[src/rtl/spi_sd_responder_pkg.sv]
// Shared types and constants for the SPI-mode SD responder.
// Latency: n/a (package).
// Backpressure: n/a (package).
package spi_sd_pkg;

    typedef enum logic [1:0] {
        IDLE,
        FRAME,
        WAIT,
        SEND
    } state_e;

    localparam int         FRAME_LEN  = 6;
    localparam logic [7:0] FILL_BYTE  = 8'hFF;
    localparam logic [7:0] START_MASK = 8'hC0;
    localparam logic [7:0] START_VAL  = 8'h40;
    localparam logic [6:0] CRC7_POLY  = 7'h09;

    // One byte of CRC7 (x^7+x^3+1), MSB first.
    function automatic logic [6:0] crc7_byte(input logic [6:0] crc_in, input logic [7:0] din);
        logic [6:0] c;
        logic       fb;
        c = crc_in;
        for (int i = 7; i >= 0; i--) begin
            fb = c[6] ^ din[i];
            c  = {c[5:0], 1'b0};
            if (fb) c = c ^ CRC7_POLY;
        end
        return c;
    endfunction

endpackage

[src/rtl/spi_sd_responder_if.sv]
// Local-side command/response bundle of the SD responder.
// Latency: n/a (wiring only).
// Backpressure: resp_valid/resp_ready handshake; cmd_* is a fire-and-forget pulse.
// Ports: cmd_valid/index/arg/crc_err and busy flow out of the responder;
// resp_valid/data/last flow in, resp_ready flows out.
interface spi_sd_responder_if;
    logic        cmd_valid;
    logic [5:0]  cmd_index;
    logic [31:0] cmd_arg;
    logic        cmd_crc_err;
    logic        resp_valid;
    logic [7:0]  resp_data;
    logic        resp_last;
    logic        resp_ready;
    logic        busy;

    // Responder side.
    modport slave (
        output cmd_valid, cmd_index, cmd_arg, cmd_crc_err, resp_ready, busy,
        input  resp_valid, resp_data, resp_last
    );

    // Local logic side.
    modport master (
        input  cmd_valid, cmd_index, cmd_arg, cmd_crc_err, resp_ready, busy,
        output resp_valid, resp_data, resp_last
    );
endinterface

[src/rtl/spi_sd_responder_crc7.sv]
// Bytewise CRC7 accumulator with clear and enable.
// Latency: 1 clock from en to updated crc.
// Backpressure: none; clr together with en restarts from zero with din.
// Ports: clock/reset, clr, en, din[7:0] -> crc[6:0].
module spi_crc7
    import spi_sd_pkg::*;
(
    input  logic       clock,
    input  logic       reset,
    input  logic       clr,
    input  logic       en,
    input  logic [7:0] din,
    output logic [6:0] crc
);
    logic [6:0] crc_q, crc_d;

    always_comb begin
        crc_d = crc_q;
        if (clr)     crc_d = en ? crc7_byte(7'd0, din) : 7'd0;
        else if (en) crc_d = crc7_byte(crc_q, din);
    end

    always_ff @(posedge clock) begin
        if (reset) crc_q <= 7'd0;
        else       crc_q <= crc_d;
    end

    assign crc = crc_q;
endmodule

[src/rtl/spi_sd_responder.sv]
// SPI-mode SD card responder: collects 6-byte command frames, shifts back supplied response bytes.
// Latency: cmd_valid one clock after the frame's last bit is sampled; response follows >= NCR_MIN filler bytes.
// Backpressure: one-byte holding register; resp_ready low while full; empty register in SEND sends 0xFF.
// Ports: clock, reset (sync, active high), spi_clock/spi_cs_n/spi_mosi in, spi_miso/spi_miso_oe out,
// loc = local command/response bundle (slave modport).
// Optional: define SPI_CRC7_CHECK_EN to check the frame CRC7; otherwise cmd_crc_err is tied 0.
module spi_sd_responder
    import spi_sd_pkg::*;
#(
    parameter int NCR_MIN     = 1,
    parameter int SYNC_STAGES = 2
) (
    input  logic clock,
    input  logic reset,
    input  logic spi_clock,
    input  logic spi_cs_n,
    input  logic spi_mosi,
    output logic spi_miso,
    output logic spi_miso_oe,
    spi_sd_responder_if.slave loc
);
    logic [SYNC_STAGES-1:0] sclk_sync_q, sclk_sync_d, cs_sync_q, cs_sync_d, mosi_sync_q, mosi_sync_d;
    logic        sclk_prev_q, sclk_prev_d, cs_prev_q, cs_prev_d;
    state_e      state_q, state_d;
    logic [2:0]  bit_cnt_q, bit_cnt_d, frame_cnt_q, frame_cnt_d;
    logic [3:0]  ncr_cnt_q, ncr_cnt_d;
    logic [7:0]  rx_shift_q, rx_shift_d, tx_shift_q, tx_shift_d;
    logic        miso_q, miso_d, oe_q, oe_d;
    logic        hold_full_q, hold_full_d, hold_last_q, hold_last_d, last_loaded_q, last_loaded_d;
    logic [7:0]  hold_dat_q, hold_dat_d;
    logic [5:0]  idx_sh_q, idx_sh_d, cmd_index_q, cmd_index_d;
    logic [31:0] arg_sh_q, arg_sh_d, cmd_arg_q, cmd_arg_d;
    logic        cmd_valid_q, cmd_valid_d, crc_err_q, crc_err_d;

    logic sclk_s, cs_s, mosi_s, cs_fall, cs_rise, sclk_rise, sclk_fall, byte_done, is_start;
    logic resp_ready, crc_mismatch;
    logic [7:0] rx_byte;
    logic [3:0] ncr_n;
    logic       send_now;

    assign sclk_s  = sclk_sync_q[SYNC_STAGES-1];
    assign cs_s    = cs_sync_q[SYNC_STAGES-1];
    assign mosi_s  = mosi_sync_q[SYNC_STAGES-1];
    assign cs_fall = cs_prev_q & ~cs_s;
    assign cs_rise = ~cs_prev_q & cs_s;
    // SPI clock edges only count while selected; a select edge takes the cycle for itself.
    assign sclk_rise = ~cs_s & ~cs_fall & sclk_s & ~sclk_prev_q;
    assign sclk_fall = ~cs_s & ~cs_fall & ~sclk_s & sclk_prev_q;
    assign byte_done = sclk_rise && (bit_cnt_q == 3'd7);
    assign rx_byte   = {rx_shift_q[6:0], mosi_s};
    assign is_start  = (rx_byte & START_MASK) == START_VAL;
    assign ncr_n     = (ncr_cnt_q == 4'(NCR_MIN)) ? ncr_cnt_q : ncr_cnt_q + 4'd1;
    // Hold byte goes out at this boundary if SEND, or if this boundary ends the last filler byte.
    assign send_now  = hold_full_q && !last_loaded_q &&
                       (state_q == SEND || (state_q == WAIT && ncr_n == 4'(NCR_MIN)));
    assign resp_ready = !hold_full_q && (state_q == WAIT || (state_q == SEND && !last_loaded_q));

`ifdef SPI_CRC7_CHECK_EN
    logic [6:0] crc;
    spi_crc7 u_crc7 (
        .clock (clock),
        .reset (reset),
        .clr   (byte_done && state_q == IDLE && !cs_rise),
        .en    (byte_done && !cs_rise && ((state_q == IDLE && is_start) ||
                (state_q == FRAME && frame_cnt_q != 3'(FRAME_LEN - 1)))),
        .din   (rx_byte),
        .crc   (crc)
    );
    assign crc_mismatch = (rx_byte[7:1] != crc) || !rx_byte[0];
`else
    assign crc_mismatch = 1'b0;
`endif

    always_comb begin
        sclk_sync_d   = {sclk_sync_q[SYNC_STAGES-2:0], spi_clock};
        cs_sync_d     = {cs_sync_q[SYNC_STAGES-2:0], spi_cs_n};
        mosi_sync_d   = {mosi_sync_q[SYNC_STAGES-2:0], spi_mosi};
        sclk_prev_d   = sclk_s;
        cs_prev_d     = cs_s;
        state_d       = state_q;
        bit_cnt_d     = bit_cnt_q;
        frame_cnt_d   = frame_cnt_q;
        ncr_cnt_d     = ncr_cnt_q;
        rx_shift_d    = rx_shift_q;
        tx_shift_d    = tx_shift_q;
        miso_d        = miso_q;
        oe_d          = oe_q;
        hold_full_d   = hold_full_q;
        hold_last_d   = hold_last_q;
        hold_dat_d    = hold_dat_q;
        last_loaded_d = last_loaded_q;
        idx_sh_d      = idx_sh_q;
        arg_sh_d      = arg_sh_q;
        cmd_index_d   = cmd_index_q;
        cmd_arg_d     = cmd_arg_q;
        crc_err_d     = crc_err_q;
        cmd_valid_d   = 1'b0;

        if (cs_fall) begin
            bit_cnt_d  = 3'd0;
            tx_shift_d = FILL_BYTE;
            oe_d       = 1'b1;
        end else if (cs_rise) begin
            // Abort: drop the transaction without reporting it.
            state_d       = IDLE;
            hold_full_d   = 1'b0;
            last_loaded_d = 1'b0;
            oe_d          = 1'b0;
            miso_d        = 1'b1;
        end else begin
            if (sclk_fall) begin
                miso_d     = tx_shift_q[7];
                tx_shift_d = {tx_shift_q[6:0], 1'b1};
            end
            if (loc.resp_valid && resp_ready) begin
                hold_full_d = 1'b1;
                hold_dat_d  = loc.resp_data;
                hold_last_d = loc.resp_last;
            end
            // Late response: filler quota already met, start sending at the next boundary.
            if (state_q == WAIT && ncr_cnt_q == 4'(NCR_MIN) && hold_full_q) state_d = SEND;
            if (sclk_rise) begin
                rx_shift_d = rx_byte;
                bit_cnt_d  = bit_cnt_q + 3'd1;
            end
            if (byte_done) begin
                tx_shift_d = send_now ? hold_dat_q : FILL_BYTE;
                if (send_now) begin
                    hold_full_d   = 1'b0;
                    last_loaded_d = hold_last_q;
                end
                case (state_q)
                    IDLE: if (is_start) begin
                        idx_sh_d    = rx_byte[5:0];
                        frame_cnt_d = 3'd1;
                        state_d     = FRAME;
                    end
                    FRAME: begin
                        frame_cnt_d = frame_cnt_q + 3'd1;
                        if (frame_cnt_q == 3'(FRAME_LEN - 1)) begin
                            cmd_valid_d = 1'b1;
                            cmd_index_d = idx_sh_q;
                            cmd_arg_d   = arg_sh_q;
                            crc_err_d   = crc_mismatch;
                            ncr_cnt_d   = 4'd0;
                            state_d     = WAIT;
                        end else begin
                            arg_sh_d = {arg_sh_q[23:0], rx_byte};
                        end
                    end
                    WAIT: begin
                        ncr_cnt_d = ncr_n;
                        if (send_now) state_d = SEND;
                    end
                    SEND: if (last_loaded_q) begin
                        last_loaded_d = 1'b0;
                        state_d       = IDLE;
                    end
                    default: state_d = IDLE;
                endcase
            end
        end
    end

    always_ff @(posedge clock) begin
        if (reset) begin
            sclk_sync_q   <= '0;
            cs_sync_q     <= '1;
            mosi_sync_q   <= '0;
            sclk_prev_q   <= 1'b0;
            cs_prev_q     <= 1'b1;
            state_q       <= IDLE;
            bit_cnt_q     <= 3'd0;
            frame_cnt_q   <= 3'd0;
            ncr_cnt_q     <= 4'd0;
            rx_shift_q    <= 8'd0;
            tx_shift_q    <= 8'd0;
            miso_q        <= 1'b1;
            oe_q          <= 1'b0;
            hold_full_q   <= 1'b0;
            hold_last_q   <= 1'b0;
            hold_dat_q    <= 8'd0;
            last_loaded_q <= 1'b0;
            idx_sh_q      <= 6'd0;
            arg_sh_q      <= 32'd0;
            cmd_index_q   <= 6'd0;
            cmd_arg_q     <= 32'd0;
            crc_err_q     <= 1'b0;
            cmd_valid_q   <= 1'b0;
        end else begin
            sclk_sync_q   <= sclk_sync_d;
            cs_sync_q     <= cs_sync_d;
            mosi_sync_q   <= mosi_sync_d;
            sclk_prev_q   <= sclk_prev_d;
            cs_prev_q     <= cs_prev_d;
            state_q       <= state_d;
            bit_cnt_q     <= bit_cnt_d;
            frame_cnt_q   <= frame_cnt_d;
            ncr_cnt_q     <= ncr_cnt_d;
            rx_shift_q    <= rx_shift_d;
            tx_shift_q    <= tx_shift_d;
            miso_q        <= miso_d;
            oe_q          <= oe_d;
            hold_full_q   <= hold_full_d;
            hold_last_q   <= hold_last_d;
            hold_dat_q    <= hold_dat_d;
            last_loaded_q <= last_loaded_d;
            idx_sh_q      <= idx_sh_d;
            arg_sh_q      <= arg_sh_d;
            cmd_index_q   <= cmd_index_d;
            cmd_arg_q     <= cmd_arg_d;
            crc_err_q     <= crc_err_d;
            cmd_valid_q   <= cmd_valid_d;
        end
    end

    assign spi_miso        = miso_q;
    assign spi_miso_oe     = oe_q;
    assign loc.cmd_valid   = cmd_valid_q;
    assign loc.cmd_index   = cmd_index_q;
    assign loc.cmd_arg     = cmd_arg_q;
    assign loc.cmd_crc_err = crc_err_q;
    assign loc.resp_ready  = resp_ready;
    assign loc.busy        = (state_q != IDLE);
endmodule

[src/flat_wrapper.sv]
// flat-port wrapper written by rule: the top's interface ports become plain ports
module spi_sd_responder_flat import spi_sd_pkg::*;
#(
    parameter int NCR_MIN     = 1,
    parameter int SYNC_STAGES = 2
)
  (clock, reset, spi_clock, spi_cs_n, spi_mosi, spi_miso, spi_miso_oe, loc_cmd_valid, loc_cmd_index, loc_cmd_arg, loc_cmd_crc_err, loc_resp_ready, loc_busy, loc_resp_valid, loc_resp_data, loc_resp_last);
  spi_sd_responder_if loc_i ();
  input  logic clock;
  input  logic reset;
  input  logic spi_clock;
  input  logic spi_cs_n;
  input  logic spi_mosi;
  output logic spi_miso;
  output logic spi_miso_oe;
  output wire logic [$bits(loc_i.cmd_valid)-1:0] loc_cmd_valid;
  output wire logic [$bits(loc_i.cmd_index)-1:0] loc_cmd_index;
  output wire logic [$bits(loc_i.cmd_arg)-1:0] loc_cmd_arg;
  output wire logic [$bits(loc_i.cmd_crc_err)-1:0] loc_cmd_crc_err;
  output wire logic [$bits(loc_i.resp_ready)-1:0] loc_resp_ready;
  output wire logic [$bits(loc_i.busy)-1:0] loc_busy;
  input wire logic [$bits(loc_i.resp_valid)-1:0] loc_resp_valid;
  input wire logic [$bits(loc_i.resp_data)-1:0] loc_resp_data;
  input wire logic [$bits(loc_i.resp_last)-1:0] loc_resp_last;
  assign loc_cmd_valid = loc_i.cmd_valid;
  assign loc_cmd_index = loc_i.cmd_index;
  assign loc_cmd_arg = loc_i.cmd_arg;
  assign loc_cmd_crc_err = loc_i.cmd_crc_err;
  assign loc_resp_ready = loc_i.resp_ready;
  assign loc_busy = loc_i.busy;
  assign loc_i.resp_valid = loc_resp_valid;
  assign loc_i.resp_data = loc_resp_data;
  assign loc_i.resp_last = loc_resp_last;
  spi_sd_responder #(.NCR_MIN(NCR_MIN), .SYNC_STAGES(SYNC_STAGES)) u_core (.clock(clock), .reset(reset), .spi_clock(spi_clock), .spi_cs_n(spi_cs_n), .spi_mosi(spi_mosi), .spi_miso(spi_miso), .spi_miso_oe(spi_miso_oe), .loc(loc_i));
endmodule
[config.mk]
export PLATFORM = ihp-sg13g2
export DESIGN_NAME = spi_sd_responder_flat
export DESIGN_NICKNAME = d
export VERILOG_FILES = /design/src/rtl/spi_sd_responder_pkg.sv /design/src/rtl/spi_sd_responder_if.sv /design/src/rtl/spi_sd_responder_crc7.sv /design/src/rtl/spi_sd_responder.sv /design/src/flat_wrapper.sv
export SDC_FILE = /design/constraint.sdc
export NUM_CORES = 1
export LEC_CHECK = 0
export ABC_AREA = 1
export BUFFER_PORTS_ARGS = -buffer_cell sg13g2_buf_2
export CORE_MARGIN = 20
export CORE_UTILIZATION = 58
export CTS_CLUSTER_SIZE = 7
export DETAILED_ROUTE_END_ITERATION = 6
export PLACE_DENSITY = 0.82
export SLEW_MARGIN = 20
export SYNTH_ARGS = -nofsm -noshare
export SYNTH_HDL_FRONTEND = slang
export SYNTH_SLANG_ARGS = --single-unit
[constraint.sdc]
create_clock -name clock -period 1.3 [get_ports clock]
set_input_delay 0.195 -clock clock [delete_from_list [all_inputs] [get_ports clock]]
set_output_delay 0.195 -clock clock [all_outputs]
set_load 0.03 [all_outputs]
[ihp-sg13g2_excerpts/config.mk]
# Excerpt of ihp-sg13g2/config.mk
# A value set with ?= is a default, which the design's own settings replace.
export DONT_USE_CELLS += \
sg13g2_lgcp_1 \
sg13g2_sighold \
sg13g2_slgcp_1 \
sg13g2_dfrbp_2
export MIN_ROUTING_LAYER    ?= Metal2
export MAX_ROUTING_LAYER    ?= Metal5
[ihp-sg13g2_excerpts/tech.lef]
# Excerpt of ihp-sg13g2/lef/sg13g2_tech.lef
LAYER Metal2
  TYPE ROUTING ;
  DIRECTION VERTICAL ;
  PITCH 0.48 ;
  WIDTH 0.20 ;
END Metal2
LAYER Metal3
  TYPE ROUTING ;
  DIRECTION HORIZONTAL ;
  PITCH 0.42 ;
  WIDTH 0.20 ;
END Metal3
LAYER Metal4
  TYPE ROUTING ;
  DIRECTION VERTICAL ;
  PITCH 0.48 ;
  WIDTH 0.20 ;
END Metal4
LAYER Metal5
  TYPE ROUTING ;
  DIRECTION HORIZONTAL ;
  PITCH 0.42 ;
  WIDTH 0.20 ;
END Metal5
# Excerpt of ihp-sg13g2/lef/sg13g2_stdcell.lef
SITE CoreSite
  CLASS CORE ;
  SIZE 0.48 BY 3.78 ;
END CoreSite
[ihp-sg13g2_excerpts/setRC.tcl]
# Excerpt of ihp-sg13g2/setRC.tcl
# Resistance in kohm and capacitance in pF, per um of wire. Final timing uses extracted values instead.
set_layer_rc -layer Metal2 -resistance 2.53519E-03 -capacitance 1.69121E-04
set_layer_rc -layer Metal3 -resistance 1.54329E-03 -capacitance 1.82832E-04
set_layer_rc -layer Metal4 -resistance 6.31424E-04 -capacitance 1.66454E-04
set_layer_rc -layer Metal5 -resistance 6.84051E-04 -capacitance 8.57431E-05
set_wire_rc -signal -resistance 2.07259E-03 -capacitance 1.73072E-04
set_wire_rc -clock -resistance 2.48603E-03 -capacitance 1.44812E-04
[ihp-sg13g2_excerpts/cells.lib]
/* Parts of the Liberty data used for synthesis and timing (excerpt, values as in the source). It
   holds, for a selection of cell families, the type with the most instances after synthesis of the
   first run. Some cells of the worst setup path after synthesis of the first run are included.
   Delay tables are given for some arcs of that path. Where several tables fit an arc's edges, the
   slowest sets its delay; tables that set no delay on this path are left out. Further tables are
   examples, with their first few index points only. Other cells, attributes and tables are omitted.
   */
/* ihp-sg13g2/lib/sg13g2_stdcell_typ_1p20V_25C.lib */
library (sg13g2_stdcell_typ_1p20V_25C) {
  delay_model : table_lookup;
  capacitive_load_unit (1,pf);
  leakage_power_unit : "1pW";
  time_unit : "1ns";
  voltage_unit : "1V";
  nom_temperature : 25;
  nom_voltage : 1.2;
  operating_conditions (sg13g2_stdcell_typ_1p20V_25C) {
    process : 1;
    temperature : 25;
    voltage : 1.2;
  }
  power_lut_template (POWER_7x7ds1) {
    variable_1 : input_transition_time;
    variable_2 : total_output_net_capacitance;
  }
  lu_table_template (TIMING_DELAY_7x7ds1) {
    variable_1 : input_net_transition;
    variable_2 : total_output_net_capacitance;
  }
  power_lut_template (passive_POWER_7x1ds1) {
    variable_1 : input_transition_time;
  }
  cell (sg13g2_a21oi_1) {
    area : 9.072;
    cell_leakage_power : 114.477;
    pin (Y) {
      direction : "output";
      function : "!((A1*A2)+B1)";
      timing () {
        related_pin : "B1";
        timing_sense : negative_unate;
        timing_type : combinational;
        when : "(A1 * !A2)";
        cell_rise (TIMING_DELAY_7x7ds1) {
          index_1 ("0.0186, 0.0966, 0.174, 0.3294, 0.6408, 1.263, 2.5074");
          index_2 ("0.001, 0.0234, 0.039, 0.0648, 0.108, 0.18, 0.3");
          values ( \
            "0.0442518, 0.177882, 0.26846, 0.41776, 0.667508, 1.08338, 1.7764", \
            "0.0714742, 0.213119, 0.303945, 0.453705, 0.703854, 1.11994, 1.81422", \
            "0.0880628, 0.246723, 0.338496, 0.488213, 0.738568, 1.15557, 1.84807", \
            "0.110441, 0.306734, 0.407092, 0.56081, 0.811394, 1.22783, 1.92065", \
            "0.141166, 0.397947, 0.520893, 0.695059, 0.958079, 1.3774, 2.0701", \
            "0.181362, 0.523613, 0.681658, 0.900786, 1.2082, 1.66193, 2.36418", \
            "0.233712, 0.687653, 0.901985, 1.1898, 1.58521, 2.13159, 2.91669" \
          );
        }
      }
    }
    pin (A1) {
      direction : "input";
      capacitance : 0.00301392;
    }
    pin (A2) {
      direction : "input";
      capacitance : 0.00304949;
    }
    pin (B1) {
      direction : "input";
      capacitance : 0.00287829;
    }
  }
  cell (sg13g2_dfrbpq_1) {
    area : 48.9888;
    cell_leakage_power : 510.516;
    pin (Q) {
      direction : "output";
      function : "IQ";
    }
    pin (CLK) {
      direction : "input";
      capacitance : 0.00276968;
      internal_power () {
        rise_power (passive_POWER_7x1ds1) {
          index_1 ("0.0186, 0.0966, 0.174");
          values ( \
            "0.0110468, 0.0106605, 0.0106869" \
          );
        }
      }
    }
    pin (D) {
      direction : "input";
      capacitance : 0.00141962;
    }
    pin (RESET_B) {
      direction : "input";
      capacitance : 0.00508666;
    }
    ff (IQ,IQN) {
      clear : "RESET_B'";
      clocked_on : "CLK";
      next_state : "D";
    }
  }
  cell (sg13g2_inv_1) {
    area : 5.4432;
    cell_leakage_power : 63.0032;
    pin (Y) {
      direction : "output";
      function : "!(A)";
    }
    pin (A) {
      direction : "input";
      capacitance : 0.00286745;
    }
  }
  cell (sg13g2_nand2_1) {
    area : 7.2576;
    cell_leakage_power : 81.2456;
    pin (Y) {
      direction : "output";
      function : "!(A*B)";
    }
    pin (A) {
      direction : "input";
      capacitance : 0.00288593;
    }
    pin (B) {
      direction : "input";
      capacitance : 0.00297812;
    }
  }
  cell (sg13g2_nand3_1) {
    area : 9.072;
    pin (Y) {
      direction : "output";
      function : "!(A*B*C)";
      timing () {
        related_pin : "A";
        timing_sense : negative_unate;
        timing_type : combinational;
        cell_fall (TIMING_DELAY_7x7ds1) {
          index_1 ("0.0186, 0.0966, 0.174, 0.3294, 0.6408, 1.263, 2.5074");
          index_2 ("0.001, 0.0234, 0.039, 0.0648, 0.108, 0.18, 0.3");
          values ( \
            "0.0439296, 0.180243, 0.273306, 0.426913, 0.684112, 1.11264, 1.82685", \
            "0.0694206, 0.217081, 0.310674, 0.464647, 0.722055, 1.15111, 1.86538", \
            "0.0856332, 0.252329, 0.347774, 0.502035, 0.759518, 1.18809, 1.90242", \
            "0.108146, 0.311207, 0.416124, 0.575859, 0.834069, 1.2623, 1.97746", \
            "0.140848, 0.401689, 0.527262, 0.708536, 0.98259, 1.41476, 2.12781", \
            "0.187646, 0.531913, 0.692326, 0.915855, 1.23504, 1.70455, 2.43509", \
            "0.254861, 0.712685, 0.926169, 1.21319, 1.61689, 2.17871, 2.99382" \
          );
        }
      }
    }
    pin (A) {
      direction : "input";
      capacitance : 0.00287977;
    }
    pin (B) {
      direction : "input";
      capacitance : 0.00300949;
    }
    pin (C) {
      direction : "input";
      capacitance : 0.00297917;
    }
  }
  cell (sg13g2_o21ai_1) {
    area : 9.072;
    cell_leakage_power : 126.64;
    pin (Y) {
      direction : "output";
      function : "!((A1+A2)*B1)";
      timing () {
        related_pin : "A2";
        timing_sense : negative_unate;
        timing_type : combinational;
        cell_rise (TIMING_DELAY_7x7ds1) {
          index_1 ("0.0186, 0.0966, 0.174, 0.3294, 0.6408, 1.263, 2.5074");
          index_2 ("0.001, 0.0234, 0.039, 0.0648, 0.108, 0.18, 0.3");
          values ( \
            "0.0584838, 0.216364, 0.323736, 0.501108, 0.797254, 1.29094, 2.11355", \
            "0.0878974, 0.251992, 0.359716, 0.537206, 0.834034, 1.32767, 2.1505", \
            "0.108542, 0.286795, 0.394957, 0.572486, 0.869307, 1.3633, 2.186", \
            "0.138326, 0.351492, 0.466028, 0.646014, 0.942668, 1.43697, 2.25916", \
            "0.182284, 0.454787, 0.590403, 0.787454, 1.09313, 1.58775, 2.4096", \
            "0.246029, 0.602823, 0.773941, 1.01491, 1.36082, 1.8818, 2.7062", \
            "0.341258, 0.812032, 1.03885, 1.34698, 1.78162, 2.39048, 3.28783" \
          );
        }
      }
      internal_power () {
        related_pin : "B1";
        rise_power (POWER_7x7ds1) {
          index_1 ("0.0186, 0.0966, 0.174");
          index_2 ("0.001, 0.0234");
          values ( \
            "0.00172614, 0.00224959", \
            "0.00156982, 0.00200902", \
            "0.00172095, 0.00186158" \
          );
        }
      }
    }
    pin (A1) {
      direction : "input";
      capacitance : 0.00337155;
    }
    pin (A2) {
      direction : "input";
      capacitance : 0.0033406;
    }
    pin (B1) {
      direction : "input";
      capacitance : 0.00320963;
    }
  }
}
== After elaboration in Yosys (flattened, before gate mapping) ==
Cells that the tools add are included.

* Flip-flop bits (word level): 125
* Input port bits: 15
* Output and inout bits: 44
* Logic and storage cells: 118

* Add/sub/neg operators: 3
* Equal/unequal tests: 11
* Muxes and demuxes: 32
* Bitwise gates (word level): 16
* Reductions and logical operators: 34

{| class="wikitable"
|+ Operators with widths
! cell !! count
|-
| 8-bit two-way mux || 5
|-
| 5-bit AND reduction || 5
|-
| 1-bit two-way mux || 14
|-
| 2-bit two-way mux || 7
|-
| 2-bit nonzero test || 6
|-
| 1-bit logical AND || 9
|-
| 1-bit NOT || 9
|-
| 4-bit by 1-bit == test with 1-bit output, second input constant || 2
|-
| 4-bit two-way mux || 2
|-
| 2-bit one-hot mux with 4 select lines || 1
|-
| 4-bit one-hot mux with 2 select lines || 1
|-
| 2-bit AND reduction || 4
|-
| 1-bit AND || 7
|-
| 3-bit by 1-bit adder with 3-bit output, second input constant || 2
|-
| 3-bit == test, second input constant || 2
|-
| 2-bit by 1-bit inequality test with 1-bit output, second input constant || 3
|-
| 3-bit one-hot mux with 2 select lines || 1
|-
| 3-bit AND reduction || 2
|-
| 5-bit OR reduction || 1
|-
| 4-bit by 1-bit adder with 4-bit output, second input constant || 1
|-
| 2-bit by 1-bit == test with 1-bit output, second input constant || 2
|-
| 2-bit == test, second input constant || 2
|-
| 3-bit two-way mux || 1
|-
| 3-bit nonzero test || 1
|-
| other kinds (4) || 6
|}

== Depth between registers and ports, before layout ==
Gate-level depths: netlist of the first run.

* Depth in word-level cells: 11
* Gate-level depth with buffers: 11
* Mapped depth without buffers: 10

== Least setup slack after synthesis of the first run ==
No wires, ideal clock.

* Path kind: register to register
* Start: reg u_core.state_q[1]
* End: reg u_core.hold_dat_q[7]
* Setup time: 0.123 ns
* Data arrival time: 1.001 ns
* Data required time: 1.177 ns
* Setup slack: 0.175 ns
* Cell stages (with the launch flop): 10
* Path buffers: 2
* Clock period less this slack: 1.125 ns
* Path through: dfrbpq_1 > inv_1 > a21oi_1 > nand2_1 > inv_1 > nand3_1 > buf_2 > buf_2 > o21ai_1 > a21oi_1

* Word-level cells in the longest chain between the ends: 6
* Elaborated cells between the ends (all ways): 7
* Classes of those cells: eq/ne: 2; reduce/logical: 5

{| class="wikitable"
|+ RTL lines
! item !! RTL line !! RTL
|-
| start, declared || spi_sd_responder.sv:24 || <nowiki>state_e state_q, state_d;</nowiki>
|-
| start signal, assigned || spi_sd_responder.sv:196 || <nowiki>state_q <= state_d;</nowiki>
|-
| 2-bit == test || spi_sd_responder.sv:56 || <nowiki>assign resp_ready = !hold_full_q && (state_q == WAIT || (state_q == SEND && !last_loaded_q));</nowiki>
|-
| 1-bit logical AND || spi_sd_responder.sv:56 ||
|-
| 1-bit logical OR (*) || spi_sd_responder.sv:56 ||
|-
| 1-bit logical AND (*) || spi_sd_responder.sv:56 ||
|-
| named net loc_resp_ready || flat_wrapper.sv:20 || <nowiki>output wire logic [$bits(loc_i.resp_ready)-1:0] loc_resp_ready;</nowiki>
|-
| 1-bit logical AND (*) || spi_sd_responder.sv:115 || <nowiki>if (loc.resp_valid && resp_ready) begin</nowiki>
|-
| 3-bit AND reduction (no line) (*) || -- ||
|-
| end signal, assigned || spi_sd_responder.sv:206 || <nowiki>hold_dat_q <= hold_dat_d;</nowiki>
|-
| end, declared || spi_sd_responder.sv:30 || <nowiki>logic [7:0] hold_dat_q, hold_dat_d;</nowiki>
|}

Mark *: on every way through the listed nets, which the timed path passes. The rest lies on a longest branch.
A chain may end at the register's enable or synchronous reset.

== Worst setup path after layout of the first run ==
* Start: reg u_core.state_q[1]
* End: out loc_resp_ready

* Word-level cells in the longest chain between the ends: 4
* Elaborated cells between the ends (all ways): 5
* Classes of those cells: eq/ne: 2; reduce/logical: 3

{| class="wikitable"
|+ RTL lines
! item !! RTL line
|-
| 2-bit == test || spi_sd_responder.sv:56
|-
| 1-bit logical AND || spi_sd_responder.sv:56
|-
| 1-bit logical OR (*) || spi_sd_responder.sv:56
|-
| 1-bit logical AND (*) || spi_sd_responder.sv:56
|-
| end, declared || flat_wrapper.sv:20
|}

Mark *: on every way between the ends. The rest lies on a longest branch, timed or not.

== Use of the excerpt's cells after synthesis of the first run ==
{| class="wikitable"
|+ Instances and area
! cell !! count !! area (um^2)
|-
| dfrbpq_1 || 125 || 6123.6
|-
| o21ai_1 || 114 || 1034.2
|-
| inv_1 || 113 || 615.1
|-
| a21oi_1 || 77 || 698.5
|-
| nand2_1 || 75 || 544.3
|-
| nand3_1 || 6 || 54.4
|-
| types not in the excerpt (18) || 98 || 912.6
|-
| total || 608 || 9982.8
|}

== Worst setup path after synthesis of the first run, arc by arc ==
No wires, ideal clock.

* Path kind: register to register
* Clock arrival at the launching flip-flop: 0.0000 ns

{| class="wikitable"
|+ Arcs
! cell !! arc !! edges !! slew at the input (ns) !! output load (pF) !! cell delay (ns) !! output arrival (ns)
|-
| dfrbpq_1 || CLK to Q || rise to rise || 0.0000 || 0.0120 || 0.1792 || 0.1792
|-
| inv_1 || A to Y || rise to fall || 0.0593 || 0.0142 || 0.0690 || 0.2482
|-
| a21oi_1 || B1 to Y || fall to rise || 0.0559 || 0.0094 || 0.1087 || 0.3570
|-
| nand2_1 || A to Y || rise to fall || 0.1082 || 0.0028 || 0.0643 || 0.4212
|-
| inv_1 || A to Y || fall to rise || 0.0453 || 0.0329 || 0.1262 || 0.5474
|-
| nand3_1 || A to Y || rise to fall || 0.1412 || 0.0026 || 0.0899 || 0.6373
|-
| buf_2 || A to X || fall to fall || 0.0675 || 0.0278 || 0.1203 || 0.7576
|-
| buf_2 || A to X || fall to fall || 0.0555 || 0.0302 || 0.1178 || 0.8754
|-
| o21ai_1 || A2 to Y || fall to rise || 0.0586 || 0.0030 || 0.0876 || 0.9630
|-
| a21oi_1 || B1 to Y || rise to fall || 0.0716 || 0.0014 || 0.0384 || 1.0014
|}

* Data arrival time: 1.0014 ns
* Data required time: 1.1766 ns
* Setup slack: 0.1752 ns

==> metrics.yaml, run 1 <==
die_h_um: 171
ys_seq_area_share_pct: 61.3
cp_max_fo: 5
powerDensity_nw_per_um2: 658
yosysMostFrequentCell: "dfrbpq_1"
fin_crit_sh_pct: 92.8
r2r_slack_ps: 110
start_util_pct: 61.3
cts_max_level: 5
finalHoldViolations: 0
holdCritPathClass: "input port to flop"
synthDistinctLibCells: 24
coreArea_um2: 16300
clock_skew_ps: 9.67
clkSinkCount: 125
row_count: 33
yosysWarnings: 1
port_buffers: 57
crit_required_ps: 1110
grt_pass1_wl_mm: 27.5
drc: 0
yosys.area.top_type: "dfrbpq_1"
max_slew.worst_pin.slew_ps: 227
finalMaxSlewViolations: 0
grt_max_degree: 17
rsz0062_at_grt: "false"
netlist_instances: 608
multi_input_area_um2: 2910
grt_util_all_layers_pct: 8.06
drtAntennaViolNets: 0
antenna_found_initial: 0
viasPerCell: 5.16
ios: 59
finalPower_mw: 8.35
cts_tree: "built"
drt_first_pass_iters: 4
synth-seq-cells: 125
path_class: "flop to output port"
synthTopCellsByArea: "dfrbpq_1 61%, o21ai_1 10%, a21oi_1 7.0%"
regArea_um2: 6130
cts_root_buf: "buf_4"
fmax_mhz: 829
wirelength_mm: 17.1
ctsLongestPathBuffers: 3
yosys_most_used_dff: "dfrbpq_1"
clk_pin_slew_ps: 40
arrival_ps: 1010
die_area_um2: 29300
status: "finished with violations"
diodes: 0
fill_cells: 686
cts_buffers: 49
synthTopCellsByCount: "125 x dfrbpq_1, 114 x o21ai_1, 113 x inv_1"
yosysTopAreaCellShare_pct: 61.3
design.final.nets: 888
reg2reg_depth: 11
relSlewSlack_pct: 90.9
dp_hpwl_mm: 12.5
cp-end-kind: "output port"
taps: 0
syn2layout_area_growth_pct: 27.2
violations: "fanout limit"
drv_cap: 0
drv_fanout: 1
routabilityCongestion: 0.493
dp.cells: 807
die_w_um: 171
setup_violations: 0
drive_gt1_share_pct: 16.7
ir_drop_mv: 10.9
grt_pass1_vias: 4531
p_leak_nw: 301
hold_depth: 3
period_minus_slack_ps: 1210
vias: 4514
syn_area_per_cell_um2: 16.4
first_iter_violations: 210
start_kind: "flop"
grt_overflow: 0
wl_per_cell_um: 19.5
insertion_delay_ps: 430
synth_area_um2: 9980
layoutNonFillerInstCount: 874
cell usage in the layout, fill, tap and decap left out:
master         Yosys  routed
nand2b_1           7       6
nor2_2             2       3
nand3b_1           2       2
dfrbpq_1         125     123
xnor2_1            1       1
xor2_1             1       1
nor2b_1            7       7
a21oi_1           77      76
buf_1             12      29
o21ai_1          114     114
inv_2              2       3
buf_2             15      71
tielo              1       1
tiehi              1     125
dlygate4sd3_1      0      15
nor2_1            25      24
inv_1            113     115
nand2_1           75      74
nand2b_2           0       1
nand2_2            3       4
buf_8              2      19
a21oi_2            1       2
nand3_1            6       6
buf_4              4      38
dfrbpq_2           0       2
nor3_2             2       3
nor3_1            10       9
metal layers:
metal   vias to the layer above  global-route usage (%)  wire (um)
Metal4                        2                  0.0628        825
Metal5                        -                       0          2
Metal1                     2439                       -          -
Metal3                      118                    11.3       6640
Metal2                     1955                    22.2       9620
worst max-delay path, stage by stage (launching register included):
cell and delay, ps:
dfrbpq_2 210, inv_2 60, a21oi_2 90, nand2_1 60
inv_1 50, buf_2 120
state kept, by name (all words and copies together) (netlist names), 3 cells and up:
signal                count
u_core.tx_shift_q         8
u_core.hold_dat_q         8
u_core.arg_sh_q          32
u_core.loc.cmd_arg       32
u_core.frame_cnt_q        3
u_core.rx_shift_q         7
u_core.ncr_cnt_q          4
u_core.loc.cmd_index      6
u_core.idx_sh_q           6
u_core.bit_cnt_q          3
kinds of logic after synthesis:
group / Yosys count / synth area share, %
DFF: 125 / 61.3
and+or+nand+nor: 139 / 11.1
xor gates and xnor gates: 2 / 0.291
buffers and inverters: 148 / 9.60
AOI/OAI and AO/OA: 192 / 17.5
other: 2 / 0.145
final timing paths:
check	startpoint	endpoint
max reg2reg	u_core.sclk_prev_q	u_core.loc.cmd_arg[5]
max	u_core.state_q[1]	loc_resp_ready
min	loc_resp_valid	u_core.hold_full_q
min reg2reg	u_core.sclk_sync_q[0]	u_core.sclk_sync_q[1]
per-stage QoR:
| step | utilization, % | setup slack (ps) | cell area, um^2 | TNS (ps) | hold WS (ps) |
|---|---|---|---|---|---|
| global placement | 70.8 | 113 | 11500 | 0 | 251 |
| finish | 78.0 | 93.9 | 12700 | 0 | 24.1 |
| detailed placement | 70.9 | -19.7 | 11500 | -127 | 252 |
| global route | 78.0 | 1.35 | 12700 | 0 | 15.3 |
| CTS | 77.8 | 17.7 | 12700 | 0 | 13.9 |
| floorplan | - | 175 | 10900 | 0 | 246 |
cell type report:
class,count,share of cell area [%]
Sequential cell,125,48.2
Inverter,115,4.97
Clock buffer,49,6.74
Clock inverter,3,0.129
Tie cell,126,7.20
Timing Repair Buffer,123,9.79
Multi-Input combinational cell,333,22.9
power breakdown:
group | internal (mW) | switching, mW
clock network | 1.83 | 1.10
registers | 5.21 | 0.00734
logic | 0.0741 | 0.129
what timing repair did:
| action | CTS | global route |
|---|---|---|
| endpoints found under the setup margin | 9 | 62 |
| hold endpoints to repair | 16 | 0 |
| resized for setup | 2 | 9 |
| setup buffers | 0 | 0 |
| hold buffers | 15 | 0 |
No activity file was read; power rests on OpenSTA's default activity.
==> run 2, diff against run 1 <==
- CELL_PAD_IN_SITES_DETAIL_PLACEMENT: default -> 1
- CELL_PAD_IN_SITES_GLOBAL_PLACEMENT: default -> 2
- CORE_UTILIZATION: 58 -> 39
- PLACE_DENSITY: 0.82 -> default
- PLACE_DENSITY_LB_ADDON: default -> 0.1
==> metrics.yaml, run 2 (same netlist as run 1, synthesis figures left out) <==
r2r_slack_ps: 80  # -30 ps
fmax_mhz: 822  # -0.85%
row_count: 41  # +24%
cpPeakStageDelay_ps: 190  # -20 ps
hold_slack_ps: 38.0  # +13.9 ps
diodes: 0  # unchanged
drc: 0  # unchanged
wirelength_mm: 18.4  # +7.7%
status: "finished with violations"
dp_hpwl_mm: 14.0  # +12%
die_h_um: 200  # +17%
clk_pin_slew_ps: 20  # -20 ps
drv_cap: 0  # unchanged
holdCritPathClass: "input port to flop"
ir_drop_mv: 9.25  # -15%
crit_start: "u_core.bit_cnt_q[0]"
wirelength_metal2_mm: 11.1  # +15%
finalMaxSlewViolations: 0  # unchanged
cts_max_level: 5  # unchanged
path_class: "flop to flop"
die_area_um2: 40000  # +36%
taps: 0  # unchanged
violations: "fanout limit"
clock_skew_ps: 7.68  # -1.99 ps
mostFrequentLayoutCells: "125 x tiehi, 124 x dfrbpq_1, 115 x inv_1"
final_common_cell: "tiehi"
drv_fanout: 1  # unchanged
cts_tree: "built"
antenna_found_initial: 0  # unchanged
drtAntennaViolNets: 0  # unchanged
crit_path_frequent_cell: "nor3_2"
arrival_ps: 1450  # +440 ps
routabilityCongestion: 0.496  # +0.71%
crit_slowest_cell: "dfrbpq_1"
setup_violations: 0  # unchanged
worstReg2RegStart: "u_core.bit_cnt_q[0]"
drt_first_pass_iters: 4  # unchanged
insertion_delay_ps: 370  # -60 ps
crit_required_ps: 1540  # +430 ps
ctsLongestPathBuffers: 3  # unchanged
start_kind: "flop"
clkSinkCount: 125  # unchanged
powerDensity_nw_per_um2: 789  # +20%
port_buffers: 57  # unchanged
relSlewSlack_pct: 88.4  # -2.6 points
cp-end-kind: "flop"
cts_buffers: 49  # unchanged
metal3_length_mm: 7.24  # +9.0%
drive_gt1_share_pct: 16.9  # +0.23 points
rsz0062_at_grt: "false"
syn2layout_area_growth_pct: 33.3
hold_depth: 3  # unchanged
p_leak_nw: 713  # +140%
period_minus_slack_ps: 1220  # +10.4 ps
worst-path-stages: 9  # +4
cts_root_buf: "buf_8"
finalHoldViolations: 0  # unchanged
routed-wl-metal4_um: 64  # -92%
cp_max_fo: 8  # +3
grt_max_degree: 17  # unchanged
ios: 59  # unchanged
vias: 4361  # -3.4%
tns_ps: 0  # unchanged
viasPerCell: 4.99  # -3.4%
reg2reg_depth: 9  # -2
cp_num_buf_inv: 4  # +1
grt_pass1_vias: 4784  # +5.6%
design.final.nets: 888  # unchanged
path_cells: "inv_1 -> nor3_2 -> nand2_2 -> buf_1 -> nor3_2 -> buf_8 -> buf_2 -> nand2_1 -> o21ai_1"
die_w_um: 200  # +17%
wl_per_cell_um: 21.0  # +7.7%
cp_top_family: "simple AND/OR/NAND/NOR gates"
coreArea_um2: 24700  # +52%
grt_overflow: 0  # unchanged
first_iter_violations: 144  # -31%
hold_start: "loc_resp_data[4]"
fin_crit_sh_pct: 93.6  # +0.80 points
start_util_pct: 40.4  # -21 points
grt_pass1_wl_mm: 29.4  # +7.1%
max_slew.worst_pin.slew_ps: 292  # +65.1 ps
grt_util_all_layers_pct: 6.37  # -1.7 points
run 2: area by class of cell:
| cell class | instances | area, um^2 |
|---|---|---|
| clock buffer | 49 | 1500 |
| clock inverter | 3 | 16.3 |
| fill | 1662 | 11400 |
| inverter | 115 | 631 |
| multi-input combinational | 333 | 2910 |
| sequential | 125 | 6130 |
| tie | 126 | 914 |
| timing repair buffer | 123 | 1210 |
run 2: final timing paths:
check / end
worst max-delay path: u_core.loc.cmd_arg[20]
worst min register to register: u_core.sclk_sync_q[1]
worst max register to register: u_core.loc.cmd_arg[20]
worst min-delay path: u_core.hold_dat_q[4]
run 2: where the power goes:
| group | total (mW) | internal, mW | switching, mW |
|---|---|---|---|
| sequential | 5.24 | 5.23 | 0.00742 |
| combinational | 0.185 | 0.0590 | 0.126 |
| clock | 5.08 | 3.65 | 1.43 |
run 2: what timing repair did:
action / CTS / global route
setup endpoints to repair: 2 / 62
hold buffers: 3 / 0
resized for setup: 1 / 11
cloned: 0 / 0
pin swaps: 2 / 2
setup buffers: 1 / 3
endpoints found under the hold margin: 3 / 0
run 2: tightest hold or removal path: cells and delay by family:
family	cells	cell delay [ps]
buf+inv	1	60
compound gates	2	110
run 2: routing by layer:
layer / global-route usage [%] / part of all wire (%)
Metal2: 17.1 / 60
Metal4: 0 / 0.35
Metal5: 0 / 0
Metal3: 9.23 / 39
run 2: metrics by stage:
step / setup slack, ps / power [mW] / std cells / cell area (um^2) / utilization (%)
after global placement: 38.5 / 5.44 / 815 / 11600 / 47.1
after detailed placement: -4.73 / 5.45 / 815 / 11600 / 47.1
after CTS: 24.4 / 10.6 / 871 / 13200 / 53.5
final: 83.5 / 10.5 / 874 / 13300 / 53.9
after global routing: 2.96 / 10.8 / 874 / 13300 / 53.9
after floorplan: 175 / 5.39 / 732 / 10900 / -
==> run 3, diff against run 2 <==
- SYNTH_HIERARCHICAL: default -> 1
==> metrics.yaml, run 3 <==
drive_gt1_share_pct: 17.7  # +0.73 points
status: "finished with violations"
fmax_mhz: 824  # +0.29%
vias: 4535  # +4.0%
setup_violations: 0  # unchanged
coreArea_um2: 25600  # +3.7%
fill_cells: 1747  # +5.1%
rsz0062_at_grt: "true"
finalPower_mw: 10.5  # +0.11%
ys_seq_area_share_pct: 59.9  # -1.4 points
crit_required_ps: 1110  # -430 ps
yosysMostFrequentCell: "dfrbpq_1"
final_common_cell: "tiehi"
taps: 0  # unchanged
grt_overflow: 0  # unchanged
wl_per_cell_um: 21.6  # +2.7%
syn_area_per_cell_um2: 16.7  # +1.7%
synthTopCellsByArea: "dfrbpq_1 60%, a21oi_1 10%, o21ai_1 10%"
dp_hpwl_mm: 14.4  # +2.4%
wirelength_mm: 19.2  # +4.4%
clkSinkCount: 125  # unchanged
powerDensity_nw_per_um2: 780  # -1.1%
path_class: "flop to output port"
finalMaxSlewViolations: 0  # unchanged
row_count: 42  # +2.4%
drv_fanout: 1  # unchanged
dp_slack_ps: 40.5  # +45.3 ps
cp_max_fo: 6  # -2
grt_util_all_layers_pct: 6.43  # +0.058 points
violations: "fanout limit"
drc: 0  # unchanged
max_slew.worst_pin.slew_ps: 324  # +31.8 ps
cts_buffers: 49  # unchanged
drtAntennaViolNets: 0  # unchanged
grt_pass1_vias: 4861  # +1.6%
ctsLongestPathBuffers: 3  # unchanged
grt_max_degree: 17  # unchanged
cp-end-kind: "output port"
die_w_um: 202  # +0.96%
cts_tree: "built"
cts_max_level: 5  # unchanged
start_kind: "flop"
first_iter_violations: 196  # +36%
synthTopCellsByCount: "125 x dfrbpq_1, 114 x a21oi_1, 114 x o21ai_1"
yosysWarnings: 4  # +3
yosysTopAreaCellShare_pct: 59.9  # -1.4 points
hold_slack_ps: 17.5  # -20.5 ps
drt_first_pass_iters: 4  # unchanged
design.final.nets: 903  # +1.7%
p_leak_nw: 753  # +5.6%
ios: 59  # unchanged
start_util_pct: 39.9  # -0.50 points
viasPerCell: 5.10  # +2.2%
tns_ps: 0  # unchanged
layout_setup_ws_ps: 87.0  # +3.51 ps
port_buffers: 57  # unchanged
insertion_delay_ps: 370  # about the same
clock_skew_ps: 4.81  # -2.87 ps
synthDistinctLibCells: 25  # +4.2%
drv_cap: 0  # unchanged
routabilityCongestion: 0.510  # +2.8%
finalHoldViolations: 0  # unchanged
die_h_um: 202  # +0.96%
mostFrequentLayoutCells: "125 x tiehi, 121 x dfrbpq_1, 114 x o21ai_1, 114 x a21oi_1, 106 x inv_1"
synth_area_um2: 10200  # +2.4%
yosys.area.top_type: "dfrbpq_1"
yosys_most_used_dff: "dfrbpq_1"
arrival_ps: 1020  # -430 ps
period_minus_slack_ps: 1210  # -3.51 ps
diodes: 0  # unchanged
grt_pass1_wl_mm: 31.0  # +5.4%
antenna_found_initial: 0  # unchanged
ir_drop_mv: 10.4  # +12%
relSlewSlack_pct: 87.1  # -1.3 points
cts_root_buf: "buf_8"
synth-seq-cells: 125  # unchanged
fin_crit_sh_pct: 93.3  # -0.27 points
netlist_instances: 612  # +0.66%
syn2layout_area_growth_pct: 31.8
die_area_um2: 40800  # +1.9%
holdCritPathClass: "input port to flop"
clk_pin_slew_ps: 20  # about the same
run 3: cell type report:
cell class	count	area (um^2)	share of cell area, %
timing repair buffer	140	1300	9.67
tie	126	914	6.79
inverter	109	608	4.51
sequential	125	6130	45.5
clock inverter	3	16.3	0.121
clock buffer	49	1500	11.2
multi-input combinational	337	3000	22.3
run 3: cells by family (layout without fill, tap and decap cells):
family	after synthesis	in the layout	synth area share, %
buffers and inverters	148	301	10.8
other	2	126	0.142
AND/OR/NAND/NOR	107	107	8.68
flip-flops	125	125	59.9
AO/OA/AOI/OAI	230	230	20.5
run 3: worst paths after layout:
| check | slack, ps | start | end | cells after the start |
|---|---|---|---|---|
| setup / recovery | 90 | u_core/state_q[0] | loc_resp_ready | 7 |
| setup reg to reg | 90 | u_core/sclk_sync_q[1] | u_core/arg_sh_q[30] | 9 |
| hold reg to reg | 260 | u_core/sclk_sync_q[0] | u_core/sclk_sync_q[1] | 1 |
| hold / removal | 20 | reset | u_core/ncr_cnt_q[3] | 2 |
run 3: power breakdown:
group	switching (mW)	internal [mW]
logic	0.140	0.0619
registers	0.00798	5.23
clock network	1.43	3.65
total	1.58	8.94
run 3: critical path: stages (launching register included):
cell      delay (ps)
dfrbpq_2         200
buf_2             90
nor2_2            60
inv_2             50
nand2_2           60
nand2_1           70
inv_2             40
buf_8             70
run 3: what timing repair did:
action,in CTS,in global routing
setup buffers,7,8
hold buffers,3,0
pin swaps,2,6
resized for setup,1,19
endpoints found under the setup margin,1,41
hold endpoints to repair,3,0
run 3: routing by layer:
layer / wire length, um / track usage, %
Metal5: 0 / 0
Metal4: 239 / 0.183
Metal3: 7300 / 9.13
Metal2: 11700 / 17.4
run 3: stage by stage:
step                cell area, um^2  utilization, %  instances
finish                        13500            52.6        889
global route                  13500            52.6        889
CTS                           13300            52.1        882
detailed placement            11700            45.8        821
global placement              11700            45.8        821
floorplan                     11100               -        736
